$ cat src/rtl/id_ex_hazard_reg_pkg.sv
// Purpose: shared control-bundle layout and encodings for the ID/EX stage.
// Latency: n/a (constants only).
// Backpressure: n/a.
// Contents: id_ctrl bit positions, reg_dst encodings, the jal link register.
package id_ex_hazard_reg_pkg;

  // id_ctrl = {reg_write, alu_src, mem_read, mem_write,
  //            mem_to_reg[1:0], reg_dst[1:0], alu_ctrl[2:0]}
  localparam int CTRL_W              = 11;
  localparam int CTRL_REG_WRITE      = 10;
  localparam int CTRL_ALU_SRC        = 9;
  localparam int CTRL_MEM_READ       = 8;
  localparam int CTRL_MEM_WRITE      = 7;
  localparam int CTRL_MEM_TO_REG_MSB = 6;
  localparam int CTRL_MEM_TO_REG_LSB = 5;
  localparam int CTRL_REG_DST_MSB    = 4;
  localparam int CTRL_REG_DST_LSB    = 3;
  localparam int CTRL_ALU_CTRL_MSB   = 2;
  localparam int CTRL_ALU_CTRL_LSB   = 0;

  typedef enum logic [1:0] {
    REG_DST_RT   = 2'b00,
    REG_DST_RD   = 2'b01,
    REG_DST_LINK = 2'b10,
    REG_DST_ZERO = 2'b11
  } reg_dst_e;

  // jal writes its return address here.
  localparam int LINK_REG = 31;

endpackage

$ cat src/rtl/id_ex_hazard_reg_hazard_detect.sv
// Purpose: combinational load-use and jr-dependency hazard detection.
// Latency: zero cycles (pure combinational).
// Backpressure: stall asserted means PC and IF/ID freeze and EX takes a bubble.
// Ports: EX-stage mem_read/reg_write/dst, ID-stage rs/rt/uses_rt/is_jr,
//        MEM-stage load flag and dst, flush; outputs hz_ld, hz_jr, stall.
module id_ex_hazard_reg_hazard_detect #(
  parameter int RA_W = 5
) (
  input  logic            ex_mem_read,
  input  logic            ex_reg_write,
  input  logic [RA_W-1:0] ex_dst,
  input  logic [RA_W-1:0] id_rs,
  input  logic [RA_W-1:0] id_rt,
  input  logic            id_uses_rt,
  input  logic            id_is_jr,
  input  logic            mem_mem_read,
  input  logic [RA_W-1:0] mem_dst,
  input  logic            flush,
  output logic            hz_ld,
  output logic            hz_jr,
  output logic            stall
);

  logic ex_dst_nz;
  logic rs_nz;

  assign ex_dst_nz = (ex_dst != '0);
  assign rs_nz     = (id_rs != '0);

  // Load in EX feeding a source of the ID instruction; $0 is never a real
  // dependency.
  assign hz_ld = ex_mem_read & ex_dst_nz &
                 ((ex_dst == id_rs) | (id_uses_rt & (ex_dst == id_rt)));

  // jr resolves its target in ID, so it must wait for any producer still in
  // EX, and additionally for a load in MEM (its data is not ready until WB).
  assign hz_jr = id_is_jr & rs_nz &
                 ((ex_reg_write & (ex_dst == id_rs)) |
                  (mem_mem_read & (mem_dst == id_rs)));

  // A flushed decode instruction is discarded anyway, so stalling for it
  // would only waste a cycle.
  assign stall = (hz_ld | hz_jr) & ~flush;

endmodule

$ cat src/rtl/id_ex_hazard_reg.sv
// Purpose: ID/EX pipeline register with hazard-driven bubble insertion and flush.
// Latency: one cycle ID->EX.
// Backpressure: on a hazard pc_write/if_id_write drop the same cycle and EX gets a bubble.
// Ports: clk/rst (sync, active high); id_* decode bundle in; mem_* EX/MEM
//        lookahead; flush; ex_* registered bundle out; pc_write, if_id_write
//        (combinational); stall_count (saturating bubble count).
module id_ex_hazard_reg
  import id_ex_hazard_reg_pkg::*;
#(
  parameter int DATA_W = 32,
  parameter int RA_W   = 5,
  parameter int CNT_W  = 16
) (
  input  logic              clk,
  input  logic              rst,
  input  logic [CTRL_W-1:0] id_ctrl,
  input  logic              id_is_jr,
  input  logic              id_uses_rt,
  input  logic [DATA_W-1:0] id_rd1,
  input  logic [DATA_W-1:0] id_rd2,
  input  logic [DATA_W-1:0] id_imm,
  input  logic [DATA_W-1:0] id_pc4,
  input  logic [RA_W-1:0]   id_rs,
  input  logic [RA_W-1:0]   id_rt,
  input  logic [RA_W-1:0]   id_rd,
  input  logic              flush,
  input  logic              mem_reg_write,
  input  logic              mem_mem_read,
  input  logic [RA_W-1:0]   mem_dst,
  output logic [CTRL_W-1:0] ex_ctrl,
  output logic [DATA_W-1:0] ex_rd1,
  output logic [DATA_W-1:0] ex_rd2,
  output logic [DATA_W-1:0] ex_imm,
  output logic [DATA_W-1:0] ex_pc4,
  output logic [RA_W-1:0]   ex_rs,
  output logic [RA_W-1:0]   ex_rt,
  output logic [RA_W-1:0]   ex_dst,
  output logic              pc_write,
  output logic              if_id_write,
  output logic [CNT_W-1:0]  stall_count
);

  logic            hz_ld;
  logic            hz_jr;
  logic            stall;
  logic [RA_W-1:0] dst_nxt;
  reg_dst_e        reg_dst_sel;

  // A load in MEM is identified by mem_mem_read alone; the write flag is
  // carried on the interface but adds no information here.
  logic unused_mem_reg_write;
  assign unused_mem_reg_write = mem_reg_write;

  id_ex_hazard_reg_hazard_detect #(
    .RA_W(RA_W)
  ) u_hazard_detect (
    .ex_mem_read  (ex_ctrl[CTRL_MEM_READ]),
    .ex_reg_write (ex_ctrl[CTRL_REG_WRITE]),
    .ex_dst       (ex_dst),
    .id_rs        (id_rs),
    .id_rt        (id_rt),
    .id_uses_rt   (id_uses_rt),
    .id_is_jr     (id_is_jr),
    .mem_mem_read (mem_mem_read),
    .mem_dst      (mem_dst),
    .flush        (flush),
    .hz_ld        (hz_ld),
    .hz_jr        (hz_jr),
    .stall        (stall)
  );

  // Freeze signals are purely combinational so the front end holds in the
  // very cycle the hazard is seen; reset does not touch them.
  assign pc_write    = ~stall;
  assign if_id_write = ~stall;

  assign reg_dst_sel = reg_dst_e'(id_ctrl[CTRL_REG_DST_MSB:CTRL_REG_DST_LSB]);

  always_comb begin
    dst_nxt = '0;
    unique case (reg_dst_sel)
      REG_DST_RT:   dst_nxt = id_rt;
      REG_DST_RD:   dst_nxt = id_rd;
      REG_DST_LINK: dst_nxt = RA_W'(LINK_REG);
      REG_DST_ZERO: dst_nxt = '0;
      default:      dst_nxt = '0;
    endcase
  end

  // Only the control bundle is cleared for flush/bubble: a zero bundle is a
  // NOP, so the data fields simply hold and never need an extra mux input.
  always_ff @(posedge clk) begin
    if (rst) begin
      ex_ctrl     <= '0;
      ex_rd1      <= '0;
      ex_rd2      <= '0;
      ex_imm      <= '0;
      ex_pc4      <= '0;
      ex_rs       <= '0;
      ex_rt       <= '0;
      ex_dst      <= '0;
      stall_count <= '0;
    end else if (flush) begin
      ex_ctrl <= '0;
    end else if (stall) begin
      ex_ctrl <= '0;
      if (stall_count != '1) begin
        stall_count <= stall_count + CNT_W'(1);
      end
    end else begin
      ex_ctrl <= id_ctrl;
      ex_rd1  <= id_rd1;
      ex_rd2  <= id_rd2;
      ex_imm  <= id_imm;
      ex_pc4  <= id_pc4;
      ex_rs   <= id_rs;
      ex_rt   <= id_rt;
      ex_dst  <= dst_nxt;
    end
  end

endmodule

$ cat config.mk
export PLATFORM = ihp-sg13g2
export DESIGN_NAME = id_ex_hazard_reg
export DESIGN_NICKNAME = d
export VERILOG_FILES = /design/src/rtl/id_ex_hazard_reg_pkg.sv /design/src/rtl/id_ex_hazard_reg_hazard_detect.sv /design/src/rtl/id_ex_hazard_reg.sv
export SDC_FILE = /design/constraint.sdc
export NUM_CORES = 1
export LEC_CHECK = 0
export BUFFER_PORTS_ARGS = -buffer_cell sg13g2_buf_2
export CAP_MARGIN = 20
export CORE_MARGIN = 17
export CORE_UTILIZATION = 35
export DETAILED_ROUTE_END_ITERATION = 8
export PLACE_DENSITY_LB_ADDON = 0.2
export SETUP_SLACK_MARGIN = 0.1
export SLEW_MARGIN = 20
export SYNTH_ARGS = -nofsm -noshare
export SYNTH_HDL_FRONTEND = slang
export SYNTH_SLANG_ARGS = --single-unit
$ cat constraint.sdc
create_clock -name clk -period 2.1 [get_ports clk]
set_clock_uncertainty 0.2 [all_clocks]
set_input_delay 0.42 -clock clk [delete_from_list [all_inputs] [get_ports clk]]
set_output_delay 0.42 -clock clk [all_outputs]
set_load 0.02 [all_outputs]
Word level (Yosys, flattened, before mapping)
Cells that the tools add are included.

Logic and storage cells: 37. Input bits: 166. Bits in registers: 170.

Bitwise gates (word level): 13. Add/subtract/negate cells: 1. Multiplexer cells: 1. Eq/ne operators: 7. Reduce and logical (&&, ||, !) cells: 6.

Operators by type and width (count): case mux 5 bit (4 select lines) (1); adder 16 x 1 -> 16 bit (second input constant) (1); inequality test 16 bit (second input constant) (1); equality test 5 bit (3); nonzero test 5 bit (2); bitwise AND 1 bit (8); equality test 2 bit (second input constant) (2); OR 1 bit (3); AND reduction 3 bit (1); OR reduction 3 bit (1); equality test 2 x 1 -> 1 bit (second input constant) (1); zero test 2 bit (1); inverter 1 bit (2); AND reduction 2 bit (1).

Longest topological paths before layout
Gate-level depths: netlist of run 1.

Depth after elaboration: 8. Gate-level depth with buffers: 9.

Modules after synthesis
Synthesis of run 1 repeated with hierarchy kept, for this count alone.

Cells, all modules: 797. Area total of the unflattened synthesis: 13598.9 µm².

Modules (own cells, without submodules): id_ex_hazard_reg (instances 1, area an instance 13168.9 µm², seq. area each 8328.1 µm², cells an instance 763); id_ex_hazard_reg_hazard_detect (instances 1, area an instance 429.9 µm², seq. area each 0.0 µm², cells an instance 34).

Worst setup path after synthesis of run 1
No wires, ideal clock.

Kind: input port to output port. From: in id_rs[4]. To: out pc_write. Buffers on the path: 4. Path slack: 79 ps. Arrival: 1401 ps. Stages: 9. Path through: xor2_1 > nor4_2 > a22oi_1 > o21ai_1 > buf_2 > buf_8 > buf_4 > nand2_1 > buf_1.

Cells in the longest elaborated chain, start to end: 7. Elaborated cells between the ends (all ways): 13. Those cells by class: eq/ne: 2; bitwise: 10; reduce/logical: 1.

Ends and longest elaborated chain: start: declaration (line id_ex_hazard_reg.sv:23) `input logic [RA_W-1:0] id_rs,`; equality test 5 bit (on tied branches) (line id_ex_hazard_reg_hazard_detect.sv:33, id_ex_hazard_reg_hazard_detect.sv:38, id_ex_hazard_reg_hazard_detect.sv:39); bitwise AND 1 bit (on tied branches) (line id_ex_hazard_reg_hazard_detect.sv:38, id_ex_hazard_reg_hazard_detect.sv:39); OR 1 bit (line id_ex_hazard_reg_hazard_detect.sv:38) `((ex_reg_write & (ex_dst == id_rs)) |`; bitwise AND 1 bit (line id_ex_hazard_reg_hazard_detect.sv:37) `assign hz_jr = id_is_jr & rs_nz &`; OR 1 bit (*) (line id_ex_hazard_reg_hazard_detect.sv:43) `assign stall = (hz_ld | hz_jr) & ~flush;`; bitwise AND 1 bit (*) (line id_ex_hazard_reg_hazard_detect.sv:43); inverter 1 bit (no line) (*); end: declaration (line id_ex_hazard_reg.sv:38) `output logic pc_write,`.

Every way passes the cells marked *; elsewhere a longest branch is shown, timed or not.

Final worst setup path of run 1
From: reg ex_dst[1]. To: out if_id_write.

Cells in the longest elaborated chain, start to end: 7. Elaborated cells between the ends (all ways): 13. Those cells by class: eq/ne: 2; bitwise: 10; reduce/logical: 1.

Ends and longest elaborated chain: start: declaration (line id_ex_hazard_reg.sv:37) `output logic [RA_W-1:0] ex_dst,`; start signal: assignment (line id_ex_hazard_reg.sv:118) `ex_dst <= dst_nxt;`; equality test 5 bit (on tied branches) (line id_ex_hazard_reg_hazard_detect.sv:33, id_ex_hazard_reg_hazard_detect.sv:38); bitwise AND 1 bit (on tied branches) (line id_ex_hazard_reg_hazard_detect.sv:33, id_ex_hazard_reg_hazard_detect.sv:38); OR 1 bit (on tied branches) (line id_ex_hazard_reg_hazard_detect.sv:33, id_ex_hazard_reg_hazard_detect.sv:38); bitwise AND 1 bit (on tied branches) (line id_ex_hazard_reg_hazard_detect.sv:32, id_ex_hazard_reg_hazard_detect.sv:37); OR 1 bit (*) (line id_ex_hazard_reg_hazard_detect.sv:43); bitwise AND 1 bit (*) (line id_ex_hazard_reg_hazard_detect.sv:43); inverter 1 bit (no line) (*); end: declaration (line id_ex_hazard_reg.sv:39) `output logic if_id_write,`.

Marks and branches as above.

==> results of run 1 <==
-- power groups by stage --
stage / registers, mW / clock network (mW) / logic, mW
2_1_floorplan: 4.74 / 0 / 0.270
3_3_place_gp: 4.66 / 0 / 0.673
3_5_place_dp: 4.66 / 0 / 0.678
4_1_cts: 4.63 / 3.44 / 0.736
5_1_grt: 4.64 / 3.58 / 0.878
6_report: 4.63 / 3.36 / 0.804
-- sequential cells by signal, summed over array words and instances, names as in the netlist --
register,cells
ex_ctrl,11
ex_rd1,32
ex_rs,5
ex_pc4,32
stall_count,16
ex_dst,5
ex_rd2,32
ex_rt,5
ex_imm,32
-- cell usage in the layout, fill, tap and decap left out, types with 2 or more instances in the layout --
cell,synthesis,routed
buf_2,25,347
tiehi,1,170
dfrbpq_1,170,165
nand3_1,148,148
o21ai_1,147,147
a21oi_1,152,147
buf_1,49,119
buf_8,6,59
dlygate4sd3_1,0,55
buf_16,12,45
inv_1,7,17
nor2_1,15,15
and2_1,14,14
nor4_2,11,12
mux2_1,12,12
xor2_1,11,11
nor2b_1,11,11
nand2_1,9,8
nor3_1,10,7
nand4_1,7,7
nand2b_1,6,6
nor3_2,2,5
a21oi_2,0,5
dfrbpq_2,0,5
buf_4,3,5
or2_1,4,4
a221oi_1,3,3
xnor2_1,2,2
a21o_2,2,2
nand2_2,1,2
or4_1,2,2
and4_1,2,2
-- routing by layer --
metal | vias up | part of all wire | global-route usage | wire (um)
Metal4 | 0 | 0.015 | 0.001032 | 643
Metal3 | 119 | 0.46 | 0.1531 | 19560
Metal5 | - | 0 | 0 | 0
Metal2 | 3793 | 0.52 | 0.2128 | 21930
Metal1 | 4445 | - | - | -
-- timing repair --
| item | 4_1_cts | 5_1_grt |
|---|---|---|
| hold endpoints to repair | 45 | 10 |
| gates resized for setup | 4 | 116 |
| hold buffers | 45 | 10 |
| pin swaps | 3 | 154 |
| setup buffers | 5 | 26 |
| endpoints found under the setup margin | 2 | 152 |
-- worst paths after layout --
check / startpoint / endpoint / slack, ns / depth (start not counted)
setup / recovery: ex_dst[1]$_SDFFE_PP0P_ / if_id_write / 0.08 / 7
hold / removal: id_imm[4] / ex_imm[4]$_SDFFE_PP0P_ / 0.03 / 3
setup reg to reg: ex_dst[3]$_SDFFE_PP0P_ / ex_rd1[29]$_SDFFE_PP0P_ / 0.09 / 14
hold reg to reg: ex_rd2[14]$_SDFFE_PP0P_ / ex_rd2[14]$_SDFFE_PP0P_ / 0.10 / 2
-- worst min-delay path, stage by stage --
cell and delay, ns:
buf_2 0.06, nand3_1 0.04, a21oi_1 0.05
-- area by class of cell --
type	instances	area [sq um]	area share
clock inverters	10	54.43	0.002292
multi-input cells	577	5668	0.2387
repair buffers	581	6911	0.2910
tie cells	170	1234	0.05196
flip-flops and latches	170	8337	0.3511
inverters	7	38.10	0.001605
clock buffers	49	1504	0.06334
-- through the flow --
step,cells,worst slack [ns]
after detailed placement,1419,0.01450
after global placement,1419,0.04046
after global routing,1564,-0.07609
final,1564,0.08088
after floorplan,1019,0.1364
after CTS,1528,0.05868
-- cell families after synthesis --
group,share of synthesized area
multiplexers,0.01424
other,0.0004747
flip-flops,0.5447
buffers and inverters,0.08829
AO/OA/AOI/OAI,0.1837
XOR/XNOR,0.01234
AND/OR/NAND/NOR,0.1563
==> summary.txt, run 1 <==
Power
  – Maximum vdd ir drop: around 0.014 V
  – Static Leak: roughly 1400 nW
  – PwrDens: roughly 370 nW/um^2
  – Net Sw Frac: 0.1795
  – Sw Pwr: 1.579 mW
  – Combinational cell fraction of total power: 0.091
  – Pint: approximately 7 mW
  – Total Power: 8.797 mW
  – Clock power share: 0.382
  – Sequential share of power: 0.526

Floorplan
  – Die X: around 240 um
  – I/O pins: roughly 340
  – Initial core utilization: 0.3596
  – Core box area: between 40000 and 50000 sq um
  – Tap cell count: 0
  – Die footprint: ~60000 sq um
  – Rows: 54
  – Die Ht: ~240 um

Timing
  – Tcrit/Tclk final: 0.9615
  – Min Tclk post-route: between 2 and 2.5 ns
  – Min Hold Slack: between 0.03 and 0.04 ns
  – Setup TNS: 0 ns
  – Setup repair after global routing missed its margin: yes
  – Fmax: approximately 500 MHz
  – Slew of the pin with the lowest slew margin: 0.2979 ns
  – Final setup vio count: 0
  – Max-fanout violation count: 1
  – Fin. Hold Viols: 0
  – Max Slew Vio Count: 0
  – Worst slew margin: 0.8812

Clock network
  – Clock transition at path regs: around 0.030 ns
  – Clock Latency Late Sink: between 0.3 and 0.4 ns
  – CTS HTree Levels: 5
  – CTS Root Cell: buf_8
  – CTS buffer count: 49
  – Clk buf depth: 3
  – CTS tree: built
  – CTS sink count: 170

Synth
  – Top-count cell post-synth: dfrbpq_1
  – Cell Area, Synth: approximately 15000 sq um
  – Main flop type after synthesis: dfrbpq_1
  – Seq/Total Area, Yosys: 0.5447
  – Distinct cells, synth: 35
  – Share of the synthesized area in the top cell type: 0.5447
  – Post-synth top cells: dfrbpq_1 (170), a21oi_1 (152), nand3_1 (148), o21ai_1 (147), buf_1 (49)
  – FF+latch count, synth: 170
  – Post-Syn Area per Cell: 17.99 sq um
  – Ys Warns: 1
  – Synth top area cells: dfrbpq_1 (54%), a21oi_1 (9.0%), nand3_1 (8.8%)
  – Post-Syn Instances: 850
  – Synth area leader: dfrbpq_1

Worst setup path
  – Critical path class: flop to output pin
  – Slowest CP cell: dfrbpq_2
  – Crit. End Element: output pin
  – Slowest cell delay on critical path: ~0.21 ns
  – CP required: roughly 1.5 ns
  – Crit-path cells: or2_1 > a221oi_1 > a22oi_1 > o21ai_1 > buf_8 > nand2_2 > buf_8
  – Most Frequent Cell on Critical Path: buf_8
  – Critical path startpoint category: flop
  – Top delay family on crit path: compound AO/OA/AOI/OAI gates
  – Arrival time worst endpoint: 1.40 ns
  – Worst path bufs/invs: 2
  – CP Max Fanout: 6

Detailed routing
  – DRT antenna net count: 0
  – Vias per Instance: 5.343
  – Wire per inst: approximately 27 um
  – Initial DRC Count: just under 400
  – DRC viols: 0
  – Vias: roughly 8400
  – WL final: roughly 42000 um
  – 1st-pass router iterations: 4

Hold path
  – Hold WC Path Type: primary input to flop

Placed design
  – Post-DP HPWL: approximately 32000 um
  – Placer's final routability congestion estimate: approximately 0.58
  – # port buffers: roughly 340
  – Placed Area: approximately 20000 sq um

Finish
  – Design area: about 24000 sq um
  – NumNets Final: ~1700
  – Share of post-route cells with drive strength above 1: 0.3120
  – Fill cells: 2287
  – Finished Core Util: 0.5585
  – Area growth, synth to finish: 55.31%
  – Inserted Diodes: 0

GRT
  – Vias in the first global route: slightly below 9000
  – Global-route wire length before repair: 61620 um
  – Tot GR Track Use: 0.09034
  – Largest net degree at the start of global routing: 17
  – Initial antenna violation count: 0
  – GRT overflow: 0

Status
  – Status: finished, violations left
  – Violated checks: fanout limit

Flow run
  – Max-cap violations: 0
Power figures use the tool's default switching activity.
==> run 2, diff against run 1 <==
--- a/config.mk
+++ b/config.mk
@@ -7,12 +7,14 @@
 export LEC_CHECK = 0
 export BUFFER_PORTS_ARGS = -buffer_cell sg13g2_buf_2
 export CAP_MARGIN = 20
+export CELL_PAD_IN_SITES_DETAIL_PLACEMENT = 1
+export CELL_PAD_IN_SITES_GLOBAL_PLACEMENT = 1
 export CORE_MARGIN = 17
 export CORE_UTILIZATION = 35
 export DETAILED_ROUTE_END_ITERATION = 8
 export PLACE_DENSITY_LB_ADDON = 0.2
 export SETUP_SLACK_MARGIN = 0.1
-export SLEW_MARGIN = 20
+export SLEW_MARGIN = 10
 export SYNTH_ARGS = -nofsm -noshare
 export SYNTH_HDL_FRONTEND = slang
 export SYNTH_SLANG_ARGS = --single-unit
==> summary.txt, run 2 (synthesis gave the netlist of run 1 again) <==
Status
  – Status: finished, violations left (unchanged)
  – Violated checks: fanout limit (unchanged)

Clock network
  – CTS sink count: 170 (unchanged)
  – CTS buffer count: 49 (unchanged)
  – CTS tree: built (unchanged)
  – Clock transition at path regs: 0.03 ns (about the same)
  – CTS Root Cell: buf_8 (unchanged)
  – Clock Latency Late Sink: 0.37 ns (about the same)
  – Clk buf depth: 3 (unchanged)
  – CTS HTree Levels: 5 (unchanged)

Floorplan
  – Core box area: 42520 sq um (unchanged)
  – Die X: 243.0 um (unchanged)
  – Die Ht: 243.0 um (unchanged)
  – Tap cell count: 0 (unchanged)
  – Die footprint: 59050 sq um (unchanged)
  – Initial core utilization: 0.3596 (unchanged)
  – Rows: 54 (unchanged)
  – I/O pins: 338 (unchanged)

Detailed routing
  – DRT antenna net count: 0 (unchanged)
  – Vias per Instance: 5.445 (was 5.343)
  – 1st-pass router iterations: 4 (unchanged)
  – DRC viols: 0 (unchanged)
  – Wire per inst: 30.02 um (was 26.94 um)
  – WL final: 45760 um (was 42140 um)
  – Initial DRC Count: 465 (was 387)
  – Vias: 8298 (was 8357)

Worst setup path
  – Reg-to-Reg Start: ex_dst[0]$_SDFFE_PP0P_ (was ex_dst[3]$_SDFFE_PP0P_)
  – Flop2flop setup slack: 0.08 ns (was 0.09 ns)
  – Arrival time worst endpoint: 1.43 ns (was 1.40 ns)
  – Most Frequent Cell on Critical Path: buf_8 (unchanged)
  – Top delay family on crit path: buffers and inverters (was compound AO/OA/AOI/OAI gates)
  – CP required: 1.48 ns (about the same)
  – Slowest CP cell: dfrbpq_2 (unchanged)
  – Critical path startpoint category: flop (unchanged)
  – Critical path class: flop to output pin (unchanged)
  – Crit. End Element: output pin (unchanged)
  – Worst path bufs/invs: 3 (was 2)
  – Worst-case reg-to-reg path depth: 14 (unchanged)
  – Crit-path cells: buf_1 > xor2_1 > nor4_2 > a22oi_1 > o21ai_1 > buf_8 > nand2_2 > buf_8 (was or2_1 > a221oi_1 > a22oi_1 > o21ai_1 > buf_8 > nand2_2 > buf_8)
  – RR Endpoint: stall_count[12]$_SDFFE_PP0P_ (was ex_rd1[29]$_SDFFE_PP0P_)
  – Slowest cell delay on critical path: 0.21 ns (about the same)
  – CP Max Fanout: 5 (was 6)
  – Cell count along the critical path: 8 (was 7)
  – Crit. Startpoint: ex_dst[0]$_SDFFE_PP0P_ (was ex_dst[1]$_SDFFE_PP0P_)

Hold path
  – Hold-critical path endpoint: ex_imm[19]$_SDFFE_PP0P_ (was ex_imm[4]$_SDFFE_PP0P_)
  – Hold_sp: id_imm[19] (was id_imm[4])
  – Hold path depth: 3 (unchanged)
  – Hold WC Path Type: primary input to flop (unchanged)

Placed design
  – Placer's final routability congestion estimate: 0.5810 (was 0.5773)
  – Placed Area: 19610 sq um (was 19740 sq um)
  – # port buffers: 336 (unchanged)
  – Post-DP HPWL: 34650 um (was 32170 um)

Timing
  – Setup TNS: 0 ns (unchanged)
  – Final setup vio count: 0 (unchanged)
  – Min Tclk post-route: 2.049 ns (was 2.019 ns)
  – Slew of the pin with the lowest slew margin: 0.3713 ns (was 0.2979 ns)
  – Fin. Hold Viols: 0 (unchanged)
  – Max Slew Vio Count: 0 (unchanged)
  – Worst slew margin: 0.8519 (was 0.8812)
  – Max-fanout violation count: 1 (unchanged)
  – Fmax: 488.0 MHz (was 495.3 MHz)
  – Setup repair after global routing missed its margin: yes (unchanged)
  – Tcrit/Tclk final: 0.9757 (was 0.9615)

Finish
  – Share of post-route cells with drive strength above 1: 0.3287 (was 0.3120)
  – Design area: 23510 sq um (was 23750 sq um)
  – Fill cells: 2818 (was 2287)
  – Inserted Diodes: 0 (unchanged)
  – Commonest non-fill, non-tap cell in the layout: buf_2 (unchanged)
  – Finished Core Util: 0.5530 (was 0.5585)
  – Area growth, synth to finish: 53.78% (was 55.31%)
  – NumNets Final: 1682 (was 1722)
  – Most frequent cells in the layout: buf_2 (357), tiehi (170), dfrbpq_1 (165) (was buf_2 (347), tiehi (170), dfrbpq_1 (165))

Power
  – Total Power: 8.824 mW (was 8.797 mW)
  – PwrDens: 375.3 nW/um^2 (was 370.4 nW/um^2)
  – Maximum vdd ir drop: 0.005444 V (was 0.01439 V)
  – Static Leak: 1233 nW (was 1371 nW)

GRT
  – Largest net degree at the start of global routing: 17 (unchanged)
  – Vias in the first global route: 8993 (was 8784)
  – Global-route wire length before repair: 65350 um (was 61620 um)
  – GRT overflow: 0 (unchanged)
  – Tot GR Track Use: 0.09629 (was 0.09034)
  – Initial antenna violation count: 0 (unchanged)

Flow run
  – Max-cap violations: 0 (unchanged)
run 2: cell types whose count changed in the layout (fill, tap and decap cells not counted), sizes merged:
cell	before	now
dlygate4sd3	55	22
buf	575	568
run 2: worst max-delay path by stage:
| stage | endpoint | slack (ns) |
|---|---|---|
| final | if_id_write | 0.05 |
| after floorplan | pc_write | 0.14 |
| after CTS | if_id_write | 0.04 |
| after detailed placement | ex_rd1[7]$_SDFFE_PP0P_ | -0.03 |
| after global routing | pc_write | -0.09 |
| after global placement | ex_imm[17]$_SDFFE_PP0P_ | 0.04 |
run 2: final cells by class:
cell class | instances | area [sq um] | area share
tie cells | 170 | 1234 | 0.05247
clock buffers | 49 | 1504 | 0.06397
clock inverters | 10 | 54.43 | 0.002315
inverters | 7 | 38.10 | 0.001620
multi-input cells | 577 | 5679 | 0.2415
repair buffers | 541 | 6666 | 0.2835
flip-flops and latches | 170 | 8337 | 0.3546
run 2: worst min-delay path: stages:
cell     delay, ns
buf_2         0.06
nand3_1       0.03
a21oi_1       0.05
run 2: metrics by stage:
stage                     cells  hold WS (ns)  setup slack, ns
after detailed placement   1411       0.09919         -0.03290
after global placement     1409       0.09133          0.04379
final                      1524       0.03058          0.05097
after floorplan            1019        0.1430           0.1364
after CTS                  1493   0.000005218          0.04277
after global routing       1524     -0.006803         -0.09441
run 2: timing repair:
action | in CTS | in global routing
endpoints found under the setup margin | 2 | 148
endpoints found under the hold margin | 16 | 6
setup buffers | 7 | 25
pin swaps | 4 | 182
gates resized for setup | 7 | 131
hold buffers | 16 | 6
run 2: power breakdown:
group          internal, mW  switching (mW)
Clock                  2.27            1.13
Combinational         0.351           0.437
Sequential             4.57          0.0592
Total                  7.19            1.63
run 2: layer usage:
layer	track usage	wire, um	up-vias	share of wire
Metal5	0	0	-	0
Metal4	0	645	0	0.014
Metal3	0.1562	19880	82	0.43
Metal2	0.2368	25230	3846	0.55
Metal1	-	-	4370	-
==> run 3, diff against run 2 <==
--- a/config.mk
+++ b/config.mk
@@ -5,7 +5,7 @@
 export SDC_FILE = /design/constraint.sdc
 export NUM_CORES = 1
 export LEC_CHECK = 0
-export BUFFER_PORTS_ARGS = -buffer_cell sg13g2_buf_2
+export BUFFER_PORTS_ARGS = -buffer_cell sg13g2_buf_1
 export CAP_MARGIN = 20
 export CELL_PAD_IN_SITES_DETAIL_PLACEMENT = 1
 export CELL_PAD_IN_SITES_GLOBAL_PLACEMENT = 1
==> summary.txt, run 3 (synthesis gave the netlist of run 1 again) <==
Hold path
  – Hold WC Path Type: primary input to flop (unchanged)

Detailed routing
  – Initial DRC Count: 368 (was 465)
  – Vias: 8210 (was 8298)
  – DRC viols: 0 (unchanged)
  – DRT antenna net count: 0 (unchanged)
  – Metal3 routed wirelength: 19370 um (was 19880 um)
  – Vias per Instance: 5.352 (was 5.445)
  – DRT Metal2 WL: 23480 um (was 25230 um)
  – Wire per inst: 28.21 um (was 30.02 um)
  – WL final: 43280 um (was 45760 um)
  – 1st-pass router iterations: 4 (unchanged)
  – DR WL Metal4: 425 um (was 645 um)

Floorplan
  – Die X: 243.0 um (unchanged)
  – I/O pins: 338 (unchanged)
  – Die Ht: 243.0 um (unchanged)
  – Die footprint: 59050 sq um (unchanged)
  – Core box area: 42520 sq um (unchanged)
  – Tap cell count: 0 (unchanged)
  – Initial core utilization: 0.3596 (unchanged)
  – Rows: 54 (unchanged)

Finish
  – Commonest non-fill, non-tap cell in the layout: buf_1 (was buf_2)
  – Area growth, synth to finish: 41.11% (was 53.78%)
  – Inserted Diodes: 0 (unchanged)
  – Footprint of the multi-input gates: 5608 sq um (was 5679 sq um)
  – NumNets Final: 1692 (was 1682)
  – Fin cells: 1534 (was 1524)
  – Share of post-route cells with drive strength above 1: 0.08801 (was 0.3287)
  – Most frequent cells in the layout: buf_1 (442), tiehi (170), dfrbpq_1 (165) (was buf_2 (357), tiehi (170), dfrbpq_1 (165))
  – Fill cells: 2974 (was 2818)
  – Storage cell area: 8337 sq um (unchanged)

Clock network
  – Clk buf depth: 3 (unchanged)
  – Clock Latency Late Sink: 0.37 ns (about the same)
  – CTS tree: built (unchanged)
  – CTS HTree Levels: 5 (unchanged)
  – CTS Root Cell: buf_8 (unchanged)
  – Clock transition at path regs: 0.03 ns (about the same)
  – CTS buffer count: 49 (unchanged)
  – CTS sink count: 170 (unchanged)

Power
  – Maximum vdd ir drop: 0.009612 V (was 0.005444 V)
  – Static Leak: 1290 nW (was 1233 nW)
  – Total Power: 8.700 mW (was 8.824 mW)
  – PwrDens: 403.2 nW/um^2 (was 375.3 nW/um^2)

Worst setup path
  – Arrival time worst endpoint: 1.35 ns (was 1.43 ns)
  – Crit-path cells: xor2_1 > nor4_2 > a22oi_1 > o21ai_1 > buf_8 > nand2_2 > buf_2 (was buf_1 > xor2_1 > nor4_2 > a22oi_1 > o21ai_1 > buf_8 > nand2_2 > buf_8)
  – Slowest cell delay on critical path: 0.22 ns (was 0.21 ns)
  – Slowest CP cell: dfrbpq_2 (unchanged)
  – Critical path startpoint category: flop (unchanged)
  – CP Max Fanout: 5 (unchanged)
  – Worst path bufs/invs: 2 (was 3)
  – Top delay family on crit path: simple AND/OR/NAND/NOR gates (was buffers and inverters)
  – Critical path class: flop to output pin (unchanged)
  – Crit. End Element: output pin (unchanged)
  – CP required: 1.48 ns (about the same)

Timing
  – Fmax: 507.6 MHz (was 488.0 MHz)
  – Tcrit/Tclk final: 0.9380 (was 0.9757)
  – Slew of the pin with the lowest slew margin: 0.3330 ns (was 0.3713 ns)
  – Max Slew Vio Count: 0 (unchanged)
  – Final setup vio count: 0 (unchanged)
  – Setup repair after global routing missed its margin: yes (unchanged)
  – Worst slew margin: 0.8672 (was 0.8519)
  – Fin. Hold Viols: 0 (unchanged)
  – Min Hold Slack: 0.02417 ns (was 0.03058 ns)
  – Max-fanout violation count: 1 (unchanged)
  – Min Tclk post-route: 1.970 ns (was 2.049 ns)
  – Final Worst Setup Slack: 0.1301 ns (was 0.05097 ns)

GRT
  – GRT overflow: 0 (unchanged)
  – Global-route wire length before repair: 65010 um (was 65350 um)
  – Tot GR Track Use: 0.09554 (was 0.09629)
  – Largest net degree at the start of global routing: 17 (unchanged)
  – Initial antenna violation count: 0 (unchanged)
  – Vias in the first global route: 9027 (was 8993)

Placed design
  – Post-DP HPWL: 34530 um (was 34650 um)
  – # port buffers: 336 (unchanged)
  – Dpl ws: -0.2654 ns (was -0.03290 ns)
  – Placed cells: 1425 (was 1411)
  – Placer's final routability congestion estimate: 0.5683 (was 0.5810)

Flow run
  – Max-cap violations: 0 (unchanged)

Status
  – Violated checks: fanout limit (unchanged)
  – Status: finished, violations left (unchanged)
run 3: per-stage QoR:
stage	utilization	instance area, sq um	TNS (ns)
2_1_floorplan	-	16520	0
3_3_place_gp	0.4512	19190	-8.326
3_5_place_dp	0.4519	19220	-12.35
4_1_cts	0.5053	21490	0
5_1_grt	0.5074	21580	0
6_report	0.5074	21580	0
run 3: layout make-up:
class,instances,share of cell area
Clock inverter,10,0.002523
Tie cell,170,0.05719
Multi-Input combinational cell,577,0.2599
Inverter,7,0.001766
Clock buffer,49,0.06972
Timing Repair Buffer,551,0.2224
Sequential cell,170,0.3864
run 3: worst reg2reg max path: stages (launching register included):
cell,delay [ns]
dfrbpq_2,0.22
xor2_1,0.13
nor4_2,0.19
a22oi_1,0.09
o21ai_1,0.08
buf_8,0.11
buf_2,0.12
buf_8,0.12
buf_2,0.09
buf_1,0.17
o21ai_1,0.10
a21oi_1,0.08
run 3: worst paths after layout:
check	from	to	slack [ns]	cells past startpoint
setup / recovery	ex_dst[3]$_SDFFE_PP0P_	pc_write	0.13	7
hold / removal	id_pc4[21]	ex_pc4[21]$_SDFFE_PP0P_	0.02	3
setup reg to reg	ex_dst[3]$_SDFFE_PP0P_	ex_rd1[17]$_SDFFE_PP0P_	0.26	11
hold reg to reg	ex_pc4[30]$_SDFFE_PP0P_	ex_pc4[30]$_SDFFE_PP0P_	0.10	2
run 3: what timing repair did:
action,in CTS,in global routing
pin swaps,4,3
hold buffers,41,5
setup buffers,4,0
resized for setup,6,3
endpoints found under the hold margin,41,5
setup endpoints to repair,13,9
run 3: routing by layer:
layer,global-route usage,vias up,share of wire
Metal5,0,-,0.000092
Metal4,0.0004425,2,0.0098
Metal3,0.1521,79,0.45
Metal2,0.2382,3751,0.54
Metal1,-,4378,-
run 3: report_power, final:
part           total, mW  switching [mW]  internal (mW)
Sequential          4.63          0.0591           4.57
Clock               3.39            1.11           2.27
Combinational      0.684           0.417          0.266
